[config.mk]
export PLATFORM = asap7
export DESIGN_NAME = stack_unit
export DESIGN_NICKNAME = d
export VERILOG_FILES = /design/src/rtl/stack_unit.sv
export SDC_FILE = /design/constraint.sdc
export NUM_CORES = 1
export LEC_CHECK = 0
export BUFFER_PORTS_ARGS = -buffer_cell BUFx2_ASAP7_75t_R
export CAP_MARGIN = 40
export CORE_UTILIZATION = 50
export CORNER = BC
export DETAILED_ROUTE_END_ITERATION = 8
export PLACE_DENSITY = 0.83
export REMOVE_ABC_BUFFERS = 1
export SKIP_CTS_REPAIR_TIMING = 1
export SLEW_MARGIN = 20
export SYNTH_ARGS = -nofsm -noshare
export SYNTH_HDL_FRONTEND = slang
export SYNTH_SLANG_ARGS = --single-unit
[constraint.sdc]
# times in ps, capacitances in fF
create_clock -name phi1 -period 387 [get_ports phi1]
set_input_delay 116.1 -clock phi1 [delete_from_list [all_inputs] [get_ports phi1]]
set_output_delay 116.1 -clock phi1 [all_outputs]
set_load 0.5 [all_outputs]
[src/rtl/stack_unit.sv]
// Stack sequencer for the 6502 stack opcodes PHA, PHP, PLA, PLP, JSR, RTS, TXS and TSX.
// Owns the stack pointer, drives the stack memory port and returns results to A, P, X or PC.
module stack_unit #(
  parameter int                    REG_WIDTH  = 8,
  parameter int                    ADDR_WIDTH = 16,
  parameter logic [ADDR_WIDTH-1:0] STACK_BASE = 16'h0100,
  parameter logic [REG_WIDTH-1:0]  SP_RESET   = 8'hFD
) (
  input  logic                  phi1,
  input  logic                  reset_n,
  input  logic                  instruction_ready,
  input  logic [7:0]            opcode,
  input  logic [ADDR_WIDTH-1:0] ret_addr,
  input  logic [REG_WIDTH-1:0]  a_in,
  input  logic [REG_WIDTH-1:0]  p_in,
  input  logic [REG_WIDTH-1:0]  x_in,
  input  logic [REG_WIDTH-1:0]  data_in,
  output logic [ADDR_WIDTH-1:0] mem_addr,
  output logic [REG_WIDTH-1:0]  mem_wdata,
  output logic                  mem_we,
  output logic                  mem_re,
  output logic [REG_WIDTH-1:0]  sp,
  output logic [REG_WIDTH-1:0]  a_out,
  output logic [REG_WIDTH-1:0]  p_out,
  output logic [REG_WIDTH-1:0]  x_out,
  output logic [ADDR_WIDTH-1:0] pc_out,
  output logic                  a_we,
  output logic                  p_we,
  output logic                  x_we,
  output logic                  pc_we,
  output logic                  busy,
  output logic                  instruction_done
);

  // state   | meaning
  // IDLE    | waiting for a rising edge of instruction_ready
  // PUSH    | PHA/PHP write at sp, then sp-1
  // PUSH_HI | JSR writes return address high byte, then sp-1
  // PUSH_LO | JSR writes return address low byte, then sp-1
  // INC     | pull pre-increment of sp
  // RD      | read strobe at sp (PLA/PLP data, RTS low byte)
  // INC2    | RTS captures low byte, sp+1
  // RD_HI   | RTS read strobe for high byte
  // WB      | writeback of pulled data to A, P or PC
  // XFER    | TXS loads sp from X, TSX writes sp to X
  // DONE    | one-cycle completion pulse
  typedef enum logic [3:0] {
    IDLE, PUSH, PUSH_HI, PUSH_LO, INC, RD, INC2, RD_HI, WB, XFER, DONE
  } state_t;

  localparam logic [7:0] OP_PHA = 8'h48;
  localparam logic [7:0] OP_PHP = 8'h08;
  localparam logic [7:0] OP_PLA = 8'h68;
  localparam logic [7:0] OP_PLP = 8'h28;
  localparam logic [7:0] OP_JSR = 8'h20;
  localparam logic [7:0] OP_RTS = 8'h60;
  localparam logic [7:0] OP_TXS = 8'h9A;
  localparam logic [7:0] OP_TSX = 8'hBA;

  localparam logic [REG_WIDTH-1:0] SP_ONE     = REG_WIDTH'(1);
  localparam logic [REG_WIDTH-1:0] P_PUSH_SET = REG_WIDTH'(8'h30);
  localparam logic [REG_WIDTH-1:0] P_PULL_CLR = REG_WIDTH'(8'hEF);
  localparam logic [REG_WIDTH-1:0] P_PULL_SET = REG_WIDTH'(8'h20);

  state_t                  state;
  logic                    ready_d;
  logic [7:0]              op_q;
  logic [REG_WIDTH-1:0]    lo_q;
  logic [ADDR_WIDTH-1:0]   stack_addr;
  logic [ADDR_WIDTH-1:0]   pc_next;

  assign stack_addr = STACK_BASE + ADDR_WIDTH'(sp);
  assign pc_next    = ADDR_WIDTH'({data_in, lo_q}) + ADDR_WIDTH'(1);

  always_ff @(posedge phi1 or negedge reset_n) begin
    if (!reset_n) begin
      state   <= IDLE;
      sp      <= SP_RESET;
      ready_d <= 1'b0;
      op_q    <= 8'h00;
      lo_q    <= '0;
    end else begin
      ready_d <= instruction_ready;
      case (state)
        IDLE: begin
          if (instruction_ready && !ready_d) begin
            op_q <= opcode;
            case (opcode)
              OP_PHA, OP_PHP:         state <= PUSH;
              OP_JSR:                 state <= PUSH_HI;
              OP_PLA, OP_PLP, OP_RTS: state <= INC;
              OP_TXS, OP_TSX:         state <= XFER;
              default:                state <= IDLE;
            endcase
          end
        end
        PUSH: begin
          sp    <= sp - SP_ONE;
          state <= DONE;
        end
        PUSH_HI: begin
          sp    <= sp - SP_ONE;
          state <= PUSH_LO;
        end
        PUSH_LO: begin
          sp    <= sp - SP_ONE;
          state <= DONE;
        end
        INC: begin
          sp    <= sp + SP_ONE;
          state <= RD;
        end
        RD:      state <= (op_q == OP_RTS) ? INC2 : WB;
        INC2: begin
          // data_in now holds the byte read in RD
          lo_q  <= data_in;
          sp    <= sp + SP_ONE;
          state <= RD_HI;
        end
        RD_HI:   state <= WB;
        WB:      state <= DONE;
        XFER: begin
          if (op_q == OP_TXS) sp <= x_in;
          state <= DONE;
        end
        DONE:    state <= IDLE;
        default: state <= IDLE;
      endcase
    end
  end

  always_comb begin
    mem_addr         = '0;
    mem_wdata        = '0;
    mem_we           = 1'b0;
    mem_re           = 1'b0;
    a_out            = '0;
    p_out            = '0;
    x_out            = '0;
    pc_out           = '0;
    a_we             = 1'b0;
    p_we             = 1'b0;
    x_we             = 1'b0;
    pc_we            = 1'b0;
    instruction_done = 1'b0;
    case (state)
      PUSH: begin
        mem_we    = 1'b1;
        mem_wdata = (op_q == OP_PHP) ? (p_in | P_PUSH_SET) : a_in;
      end
      PUSH_HI: begin
        mem_we    = 1'b1;
        mem_wdata = ret_addr[2*REG_WIDTH-1:REG_WIDTH];
      end
      PUSH_LO: begin
        mem_we    = 1'b1;
        mem_wdata = ret_addr[REG_WIDTH-1:0];
      end
      RD, RD_HI: mem_re = 1'b1;
      WB: begin
        case (op_q)
          OP_PLA: begin
            a_out = data_in;
            a_we  = 1'b1;
          end
          OP_PLP: begin
            // B is not a real flag; the unused bit always reads back set
            p_out = (data_in & P_PULL_CLR) | P_PULL_SET;
            p_we  = 1'b1;
          end
          OP_RTS: begin
            pc_out = pc_next;
            pc_we  = 1'b1;
          end
          default: ;
        endcase
      end
      XFER: begin
        if (op_q == OP_TSX) begin
          x_out = sp;
          x_we  = 1'b1;
        end
      end
      DONE:    instruction_done = 1'b1;
      default: ;
    endcase
    if (mem_we || mem_re) mem_addr = stack_addr;
  end

  assign busy = (state != IDLE);

endmodule

==> results.py, run 1 <==
metrics = {
    "setup_path": {
        "startpoint_type": "flip-flop",
        "path_class": "reg2out",
        "end_kind": "primary output",
        "crit_chain": "OR5x1 -> NOR3x2 -> AND4x1 -> AND3x1 -> OA21x2 -> BUFx2",
        "cp_top_family": "simple AND/OR/NAND/NOR gates",
        "r2r-start": "state[0]",
        "worstPathRequired_ps": 271,
        "crit_buf_inv": 1,
        "cp_slowest_cell": "DFFASRHQNx1",
        "cp.arrival_ps": 258,
        "worst-path-max-fanout": 7,
        "critPathLaunch": "lo_q[0]",
        "max_stage_delay_ps": 60,
    },
    "grt": {
        "grt_pass1_vias": 3467,
        "grt-ovfl-total": 0,
        "grt_pass1_wl_um": 1590,
        "grt_max_degree": 30,
        "grt_util_all_layers_pct": 10.0,
    },
    "logic_synthesis": {
        "yosysSeqAreaShare_pct": 27.5,
        "synth_top_area_share_pct": 27.5,
        "syn-cell-area_um2": 40.0,
        "ys_async_sr_fraction_pct": 100,
        "syn_inst": 332,
        "ys_ff_latch": 29,
        "ys_warn_count": 1,
        "synthTopCellsByArea": "DFFASRHQNx1, AND2x2, AO21x1",
        "synthDistinctLibCells": 39,
        "syn_area_per_cell_um2": 0.121,
        "yosys-top-cells-count": "AND2x2, AO21x1, NOR2x1",
        "ys.flop_type": "DFFASRHQNx1",
        "yosysMostFrequentCell": "AND2x2",
        "synth_area_leader_cell": "DFFASRHQNx1",
    },
    "clocking": {
        "clock_latency_ps": 37,
        "clock_sinks": 29,
        "clk_path_buf_depth": 2,
        "numCtsBuffers": 5,
        "root_buffer": "BUFx2",
        "h-tree-depth": 2,
        "clkTransAtPathRegs_ps": 19,
        "cts_tree": "built",
    },
    "sta": {
        "rsz0062_at_grt": "no",
        "skew_ps": 2.62,
        "fmax_mhz": 2670,
        "final.setup.tns_ps": 0,
        "slew_headroom_pct": 66.3,
        "setup_violations": 0,
        "min_period_ps": 375,
        "worst_pin_slew_ps": 108,
        "min_period_over_period_pct": 96.8,
        "hold_viol_final": 0,
        "slew_viol_final": 0,
    },
    "detailed_routing": {
        "ant_nets": 0,
        "drt-total-wl_um": 1000,
        "wire_per_inst_um": 1.83,
        "num_vias": 3673,
        "drc": 0,
        "drtPass1Iterations": 4,
        "viasPerCell": 6.70,
        "drt_iter0_drc": 89,
    },
    "min_path": {
        "hold_class": "reg2reg",
        "min_from": "sp[6]",
    },
    "final_layout": {
        "fin_cells": 548,
        "area_growth_pct": 29.7,
        "fillers": 463,
        "drive_gt1_share_pct": 47.3,
        "antenna_cells_inserted": 0,
        "nets": 545,
    },
    "pwr": {
        "p_per_area_nw_per_um2": 6390,
        "leakagePower_nw": 30.8,
        "worst_ir_drop_vdd_uv": 2720,
    },
    "die": {
        "die_height_um": 10.9,
        "rows": 32,
        "dieArea_um2": 120,
        "start_util_pct": 52.0,
        "core_area_um2": 77.0,
        "io_pins": 139,
        "die_w_um": 10.9,
    },
    "placed_design": {
        "placedCellCount": 541,
        "port_buffers": 128,
        "place.gp.congestion": 0.546,
        "dp_hpwl_um": 826,
    },
    "job": {
        "cap_violations": 0,
    },
    "run_status": {
        "outcome": "completed",
    },
}
[area by class of cell]
type                            instances  area (um2)  share of cell area (%)
Inverter                               28        1.25                    2.42
Tap cell                               64        1.87                    3.60
Clock buffer                            7       0.612                    1.18
Timing Repair Buffer                  133        9.77                    18.8
Tie cell                               37        1.62                    3.12
Multi-Input combinational cell        250        25.8                    49.7
Sequential cell                        29        11.0                    21.2
[routing by layer]
| metal | routed length, um | global-route usage [%] | vias to the layer above |
|---|---|---|---|
| M1 | - | - | 1411 |
| M2 | 335 | 21.2 | 1871 |
| M7 | 0 | 0 | - |
| M3 | 465 | 19.2 | 294 |
| M4 | 106 | 3.16 | 97 |
| M6 | 0 | 0 | 0 |
| M5 | 94 | 5.87 | 0 |
[sequential cells by signal, summed over array words and instances, names as in the netlist]
signal and cells:
lo_q 8, op_q 8, sp 8, state 4, ready_d 1
[cells by family after synthesis]
kind of cell	after synthesis	synth area share (%)
other	2	0.219
xor gates and xnor gates	10	4.05
buffers and inverters	51	7.91
AOI/OAI and AO/OA	76	20.6
and+or+nand+nor	162	38.7
DFF	29	27.5
adders and majority gates	2	1.02
[where the power goes]
part / internal (mW) / switching (mW) / total, mW
clock network: 0.0322 / 0.0380 / 0.0702
registers: 0.104 / 0.0349 / 0.139
logic: 0.0623 / 0.0601 / 0.122
[path summary, 6_finish.rpt]
path                                   end  slack (ps)  cells past startpoint
worst max-delay path            pc_out[15]          12                      6
worst min-delay path                 sp[6]          55                      1
worst max register to register       sp[5]          54                     11
worst min register to register       sp[6]          55                      1
max in group asynchronous            sp[6]         248                      1
min in group asynchronous            sp[1]          94                      1
[through the flow]
| stage | cell area (um2) | hold WS (ps) | power (mW) | utilization [%] | worst slack (ps) |
|---|---|---|---|---|---|
| floorplan | 39.6 | 50.1 | 0.220 | - | 55.0 |
| detailed placement | 51.3 | 54.5 | 0.263 | 66.6 | 21.6 |
| global placement | 51.3 | 53.6 | 0.261 | 66.6 | 22.9 |
| CTS | 51.9 | 54.6 | 0.332 | 67.4 | 13.7 |
| global route | 51.9 | 55.9 | 0.343 | 67.4 | 5.66 |
| finish | 51.9 | 55.4 | 0.332 | 67.4 | 12.4 |
[layout by cell type (no fill, tap or decap), types with 2 or more instances in the layout]
master       synthesis  layout
AND3x1              19      19
AOI21x1              3       3
OR5x1                7       7
AND5x1               2       2
TIEHIx1              1      29
NOR2x2               8       8
AO32x1               3       3
XNOR2x2              4       4
AO221x1              3       3
BUFx2               17     134
OA21x2              18      18
INVx1               26      26
AOI22x1              3       3
AO21x1              33      33
OR3x1               12      12
OA211x2              2       2
XOR2x2               5       5
OR4x1                4       4
DFFASRHQNx1         29      29
OA33x2               2       2
BUFx3                3       5
INVx2                2       2
AO222x2              6       6
NOR2x1              33      33
NAND2x1             24      24
OAI21x1              2       2
FAx1                 2       2
TIELOx1              1       8
AND4x1              10      10
OR2x2                4       4
AND2x2              35      35
(Power assumes the default switching activity.)
==> run 2, diff against run 1 <==
--- a/config.mk
+++ b/config.mk
@@ -7,10 +7,12 @@
 export LEC_CHECK = 0
 export BUFFER_PORTS_ARGS = -buffer_cell BUFx2_ASAP7_75t_R
 export CAP_MARGIN = 40
-export CORE_UTILIZATION = 50
+export CELL_PAD_IN_SITES_DETAIL_PLACEMENT = 1
+export CELL_PAD_IN_SITES_GLOBAL_PLACEMENT = 1
+export CORE_UTILIZATION = 39
 export CORNER = BC
 export DETAILED_ROUTE_END_ITERATION = 8
-export PLACE_DENSITY = 0.83
+export PLACE_DENSITY_LB_ADDON = 0.1
 export REMOVE_ABC_BUFFERS = 1
 export SKIP_CTS_REPAIR_TIMING = 1
 export SLEW_MARGIN = 20
==> constraint.sdc (replaced) <==
# times in ps, capacitances in fF
create_clock -name phi1 -period 460 [get_ports phi1]
set_input_delay 138 -clock phi1 [delete_from_list [all_inputs] [get_ports phi1]]
set_output_delay 138 -clock phi1 [all_outputs]
set_load 0.5 [all_outputs]
==> results.py, run 2 (synthesis results as in run 1) <==
metrics = {
    "setup_path": {
        "cp_top_family": "simple AND/OR/NAND/NOR gates",
        "crit_chain": "OR4x1 -> OR4x1 -> OR4x1 -> NOR2x2 -> BUFx2",
        "worstPathRequired_ps": 322,
        "r2r_end": "sp[5]",
        "cp_slowest_cell": "OR4x1",
        "critPathLaunch": "op_q[3]",
        "path_class": "reg2out",
        "crit_end": "x_out[4]",
        "r2r-start": "state[3]",
        "max_stage_delay_ps": 76,
        "startpoint_type": "flip-flop",
        "worst-path-max-fanout": 9,
        "crit_buf_inv": 1,
        "end_kind": "primary output",
        "crit_path_frequent_cell": "OR4x1",
        "ff2ff_path_depth": 11,
        "rrSetupSlack_ps": 98,
        "cp.arrival_ps": 286,
        "path_depth": 5,
    },
    "clocking": {
        "clock_sinks": 29,
        "clkTransAtPathRegs_ps": 25,
        "cts_tree": "built",
        "numCtsBuffers": 5,
        "clock_latency_ps": 38,
        "clk_path_buf_depth": 2,
        "h-tree-depth": 2,
        "root_buffer": "BUFx2",
    },
    "detailed_routing": {
        "viasPerCell": 6.54,
        "drtPass1Iterations": 4,
        "drt_iter0_drc": 49,
        "ant_nets": 0,
        "drt-total-wl_um": 1070,
        "num_vias": 3629,
        "wire_per_inst_um": 1.92,
        "drc": 0,
    },
    "pwr": {
        "p_per_area_nw_per_um2": 5460,
        "total_power_mw": 0.284,
        "worst_ir_drop_vdd_uv": 2210,
        "leakagePower_nw": 30.2,
    },
    "die": {
        "die_height_um": 12.1,
        "dieArea_um2": 147,
        "die_w_um": 12.1,
        "start_util_pct": 39.7,
        "core_area_um2": 101,
        "rows": 37,
        "io_pins": 139,
    },
    "final_layout": {
        "utilization_pct": 51.5,
        "reg_top3": "lo_q (8), op_q (8), sp (8)",
        "drive_gt1_share_pct": 47.0,
        "antenna_cells_inserted": 0,
        "nets": 541,
        "area_growth_pct": 29.7,
        "final_common_cell": "BUFx2",
        "final_cell_mix": "BUFx2, AND2x2, NOR2x1, AO21x1",
        "fillers": 815,
    },
    "placed_design": {
        "dp_hpwl_um": 877,
        "place.gp.congestion": 0.565,
        "port_buffers": 128,
    },
    "sta": {
        "skew_ps": 3.77,
        "setup_violations": 0,
        "rsz0062_at_grt": "no",
        "final.setup.tns_ps": 0,
        "slew_viol_final": 0,
        "slew_headroom_pct": 56.6,
        "hold_viol_final": 0,
        "worst_pin_slew_ps": 139,
        "fmax_mhz": 2360,
        "min_period_ps": 424,
        "min_period_over_period_pct": 92.3,
    },
    "grt": {
        "grt-ovfl-total": 0,
        "grt_pass1_wl_um": 1700,
        "grt_util_all_layers_pct": 8.62,
        "grt_pass1_vias": 3590,
        "grt_max_degree": 30,
    },
    "job": {
        "cap_violations": 0,
    },
    "run_status": {
        "outcome": "completed",
    },
    "min_path": {
        "hold_class": "reg2reg",
    },
}
==> run 2: layout make-up <==
| cell class | instances | area (um2) | area share, % |
|---|---|---|---|
| Clock buffer | 6 | 0.539 | 1.04 |
| Clock inverter | 2 | 0.160 | 0.309 |
| Inverter | 28 | 1.25 | 2.42 |
| Multi-Input combinational cell | 250 | 25.8 | 49.6 |
| Sequential cell | 29 | 11.0 | 21.2 |
| Tap cell | 74 | 2.16 | 4.16 |
| Tie cell | 37 | 1.62 | 3.12 |
| Timing Repair Buffer | 129 | 9.42 | 18.1 |
==> run 2: stage by stage <==
step | hold slack, ps | area (um2) | cells | setup WS [ps]
2_1_floorplan | 50.1 | 39.6 | 344 | 88.0
3_3_place_gp | 52.9 | 51.2 | 547 | 52.0
3_5_place_dp | 53.5 | 51.2 | 547 | 51.0
4_1_cts | 53.9 | 51.9 | 555 | 35.8
5_1_grt | 55.7 | 51.9 | 555 | 27.2
6_report | 53.9 | 51.9 | 555 | 35.6
==> run 2: power by group <==
part	switching, mW	internal [mW]	leakage [nW]
clock	0.0377	0.0269	0.484
combinational	0.0495	0.0523	26.6
sequential	0.0298	0.0874	3.14
==> run 2: worst min path at each step <==
stage,start,to,slack [ps],depth (start not counted)
detailed placement,sp[6],sp[6],53,1
global route,sp[6],sp[6],56,1
CTS,sp[6],sp[6],54,1
floorplan,sp[6],sp[6],50,1
finish,sp[6],sp[6],54,1
global placement,sp[6],sp[6],53,1
==> run 2: routing by layer <==
layer / routed length [um] / GRT usage (%) / share of wire, %
M4: 121 / 4.17 / 11
M5: 62 / 3.00 / 5.8
M6: 0 / 0 / 0
M7: 0 / 0 / 0
M2: 380 / 17.8 / 36
M3: 500 / 17.3 / 47
==> run 3, diff against run 2 <==
--- a/config.mk
+++ b/config.mk
@@ -19,3 +19,4 @@
 export SYNTH_ARGS = -nofsm -noshare
 export SYNTH_HDL_FRONTEND = slang
 export SYNTH_SLANG_ARGS = --single-unit
+export TNS_END_PERCENT = 50
==> constraint.sdc (replaced) <==
# times in ps, capacitances in fF
create_clock -name phi1 -period 460 [get_ports phi1]
set_input_delay 69 -clock phi1 [delete_from_list [all_inputs] [get_ports phi1]]
set_output_delay 69 -clock phi1 [all_outputs]
set_load 0.5 [all_outputs]
==> results.py, run 3 (synthesis results as in run 1) <==
metrics = {
    "detailed_routing": {
        "ant_nets": 0,
        "drt-total-wl_um": 1060,
        "drt_iter0_drc": 73,
        "wire_per_inst_um": 1.92,
        "viasPerCell": 6.44,
        "num_vias": 3561,
        "drtPass1Iterations": 4,
        "drc": 0,
    },
    "sta": {
        "hold_viol_final": 0,
        "min_period_ps": 365,
        "skew_ps": 3.92,
        "final.setup.tns_ps": 0,
        "min_period_over_period_pct": 79.3,
        "setup_violations": 0,
        "rsz0062_at_grt": "no",
        "fmax_mhz": 2740,
        "slew_headroom_pct": 57.0,
        "slew_viol_final": 0,
        "worst_pin_slew_ps": 137,
    },
    "setup_path": {
        "startpoint_type": "flip-flop",
        "r2r_end": "sp[5]",
        "ff2ff_path_depth": 11,
        "cp.arrival_ps": 296,
        "end_kind": "primary output",
        "worst-path-max-fanout": 11,
        "r2r-start": "state[3]",
        "worstPathRequired_ps": 391,
        "path_class": "reg2out",
        "rrSetupSlack_ps": 99,
        "critPathLaunch": "state[0]",
    },
    "final_layout": {
        "antenna_cells_inserted": 0,
        "reg_top3": "lo_q (8), op_q (8), sp (8)",
        "nets": 540,
        "stdcell_area_um2": 51.8,
        "fin_cells": 553,
        "final_common_cell": "BUFx2",
        "area_growth_pct": 29.4,
        "drive_gt1_share_pct": 46.8,
        "final_cell_mix": "BUFx2, AND2x2, NOR2x1, AO21x1",
    },
    "die": {
        "io_pins": 139,
        "rows": 37,
        "die_height_um": 12.1,
        "start_util_pct": 39.7,
        "dieArea_um2": 147,
        "core_area_um2": 101,
        "die_w_um": 12.1,
    },
    "placed_design": {
        "dp_hpwl_um": 878,
        "port_buffers": 128,
        "placed_area_um2": 51.1,
        "placedCellCount": 546,
        "place.gp.congestion": 0.570,
    },
    "pwr": {
        "seqPwrFrac_pct": 41.2,
        "worst_ir_drop_vdd_uv": 2020,
        "total_power_mw": 0.284,
        "power_frac_clock_pct": 23.0,
        "p_int_mw": 0.170,
        "p_per_area_nw_per_um2": 5490,
        "sw_frac_of_total_pct": 40.2,
        "leakagePower_nw": 30.1,
        "power_switching_mw": 0.114,
        "pwr-share-comb_pct": 35.8,
    },
    "min_path": {
        "hold_class": "in2reg",
        "hold_end": "ready_d",
        "min_from": "instruction_ready",
        "holdPathStages": 1,
    },
    "job": {
        "cap_violations": 0,
    },
    "grt": {
        "grt_pass1_vias": 3604,
        "grt_pass1_wl_um": 1710,
        "grt_util_all_layers_pct": 8.80,
        "grt_max_degree": 30,
        "grt-ovfl-total": 0,
    },
    "clocking": {
        "numCtsBuffers": 5,
        "clock_sinks": 29,
        "clkTransAtPathRegs_ps": 23,
        "clock_latency_ps": 38,
        "clk_path_buf_depth": 2,
        "h-tree-depth": 2,
        "cts_tree": "built",
        "root_buffer": "BUFx2",
    },
    "run_status": {
        "outcome": "completed",
    },
}
run 3: final cells by class:
| cell class | count | area (um2) |
|---|---|---|
| sequential | 29 | 11.0 |
| tie | 37 | 1.62 |
| tap | 74 | 2.16 |
| inverter | 28 | 1.25 |
| fill | 806 | 49.1 |
| timing repair buffer | 128 | 9.33 |
| clock buffer | 6 | 0.598 |
| multi-input combinational | 250 | 25.8 |
| clock inverter | 1 | 0.0729 |
run 3: per-layer routing:
layer	track usage, %	wire [um]
M3	17.6	502
M5	3.09	61
M7	0	0
M4	3.92	103
M6	0	0
M2	18.5	395
run 3: power by group through the flow:
| stage | clock, mW | sequential, mW | combinational (mW) |
|---|---|---|---|
| after global routing | 0.0698 | 0.119 | 0.108 |
| final | 0.0654 | 0.117 | 0.102 |
| after detailed placement | 0 | 0.119 | 0.102 |
| after global placement | 0 | 0.119 | 0.101 |
| after CTS | 0.0665 | 0.117 | 0.102 |
| after floorplan | 0 | 0.116 | 0.0689 |
run 3: metrics by stage:
stage	util [%]	hold WS [ps]	setup WS [ps]
after global routing	51.3	26.5	82.1
final	51.3	28.8	95.0
after CTS	51.3	27.8	94.9
after global placement	50.7	53.1	108
after detailed placement	50.7	53.2	106
after floorplan	-	43.2	129
run 3: critical path: stages (launching register included):
cell and delay (ps):
DFFASRHQNx1 71, OR4x1 32, OR4x1 39, OR4x1 76
NOR2x2 14, BUFx2 16
run 3: how the worst max path moves through the flow:
| stage | to | slack (ps) |
|---|---|---|
| global route | x_out[5] | 82 |
| floorplan | sp[5] | 129 |
| CTS | x_out[5] | 95 |
| finish | x_out[5] | 95 |
| detailed placement | sp[5] | 106 |
| global placement | sp[5] | 108 |
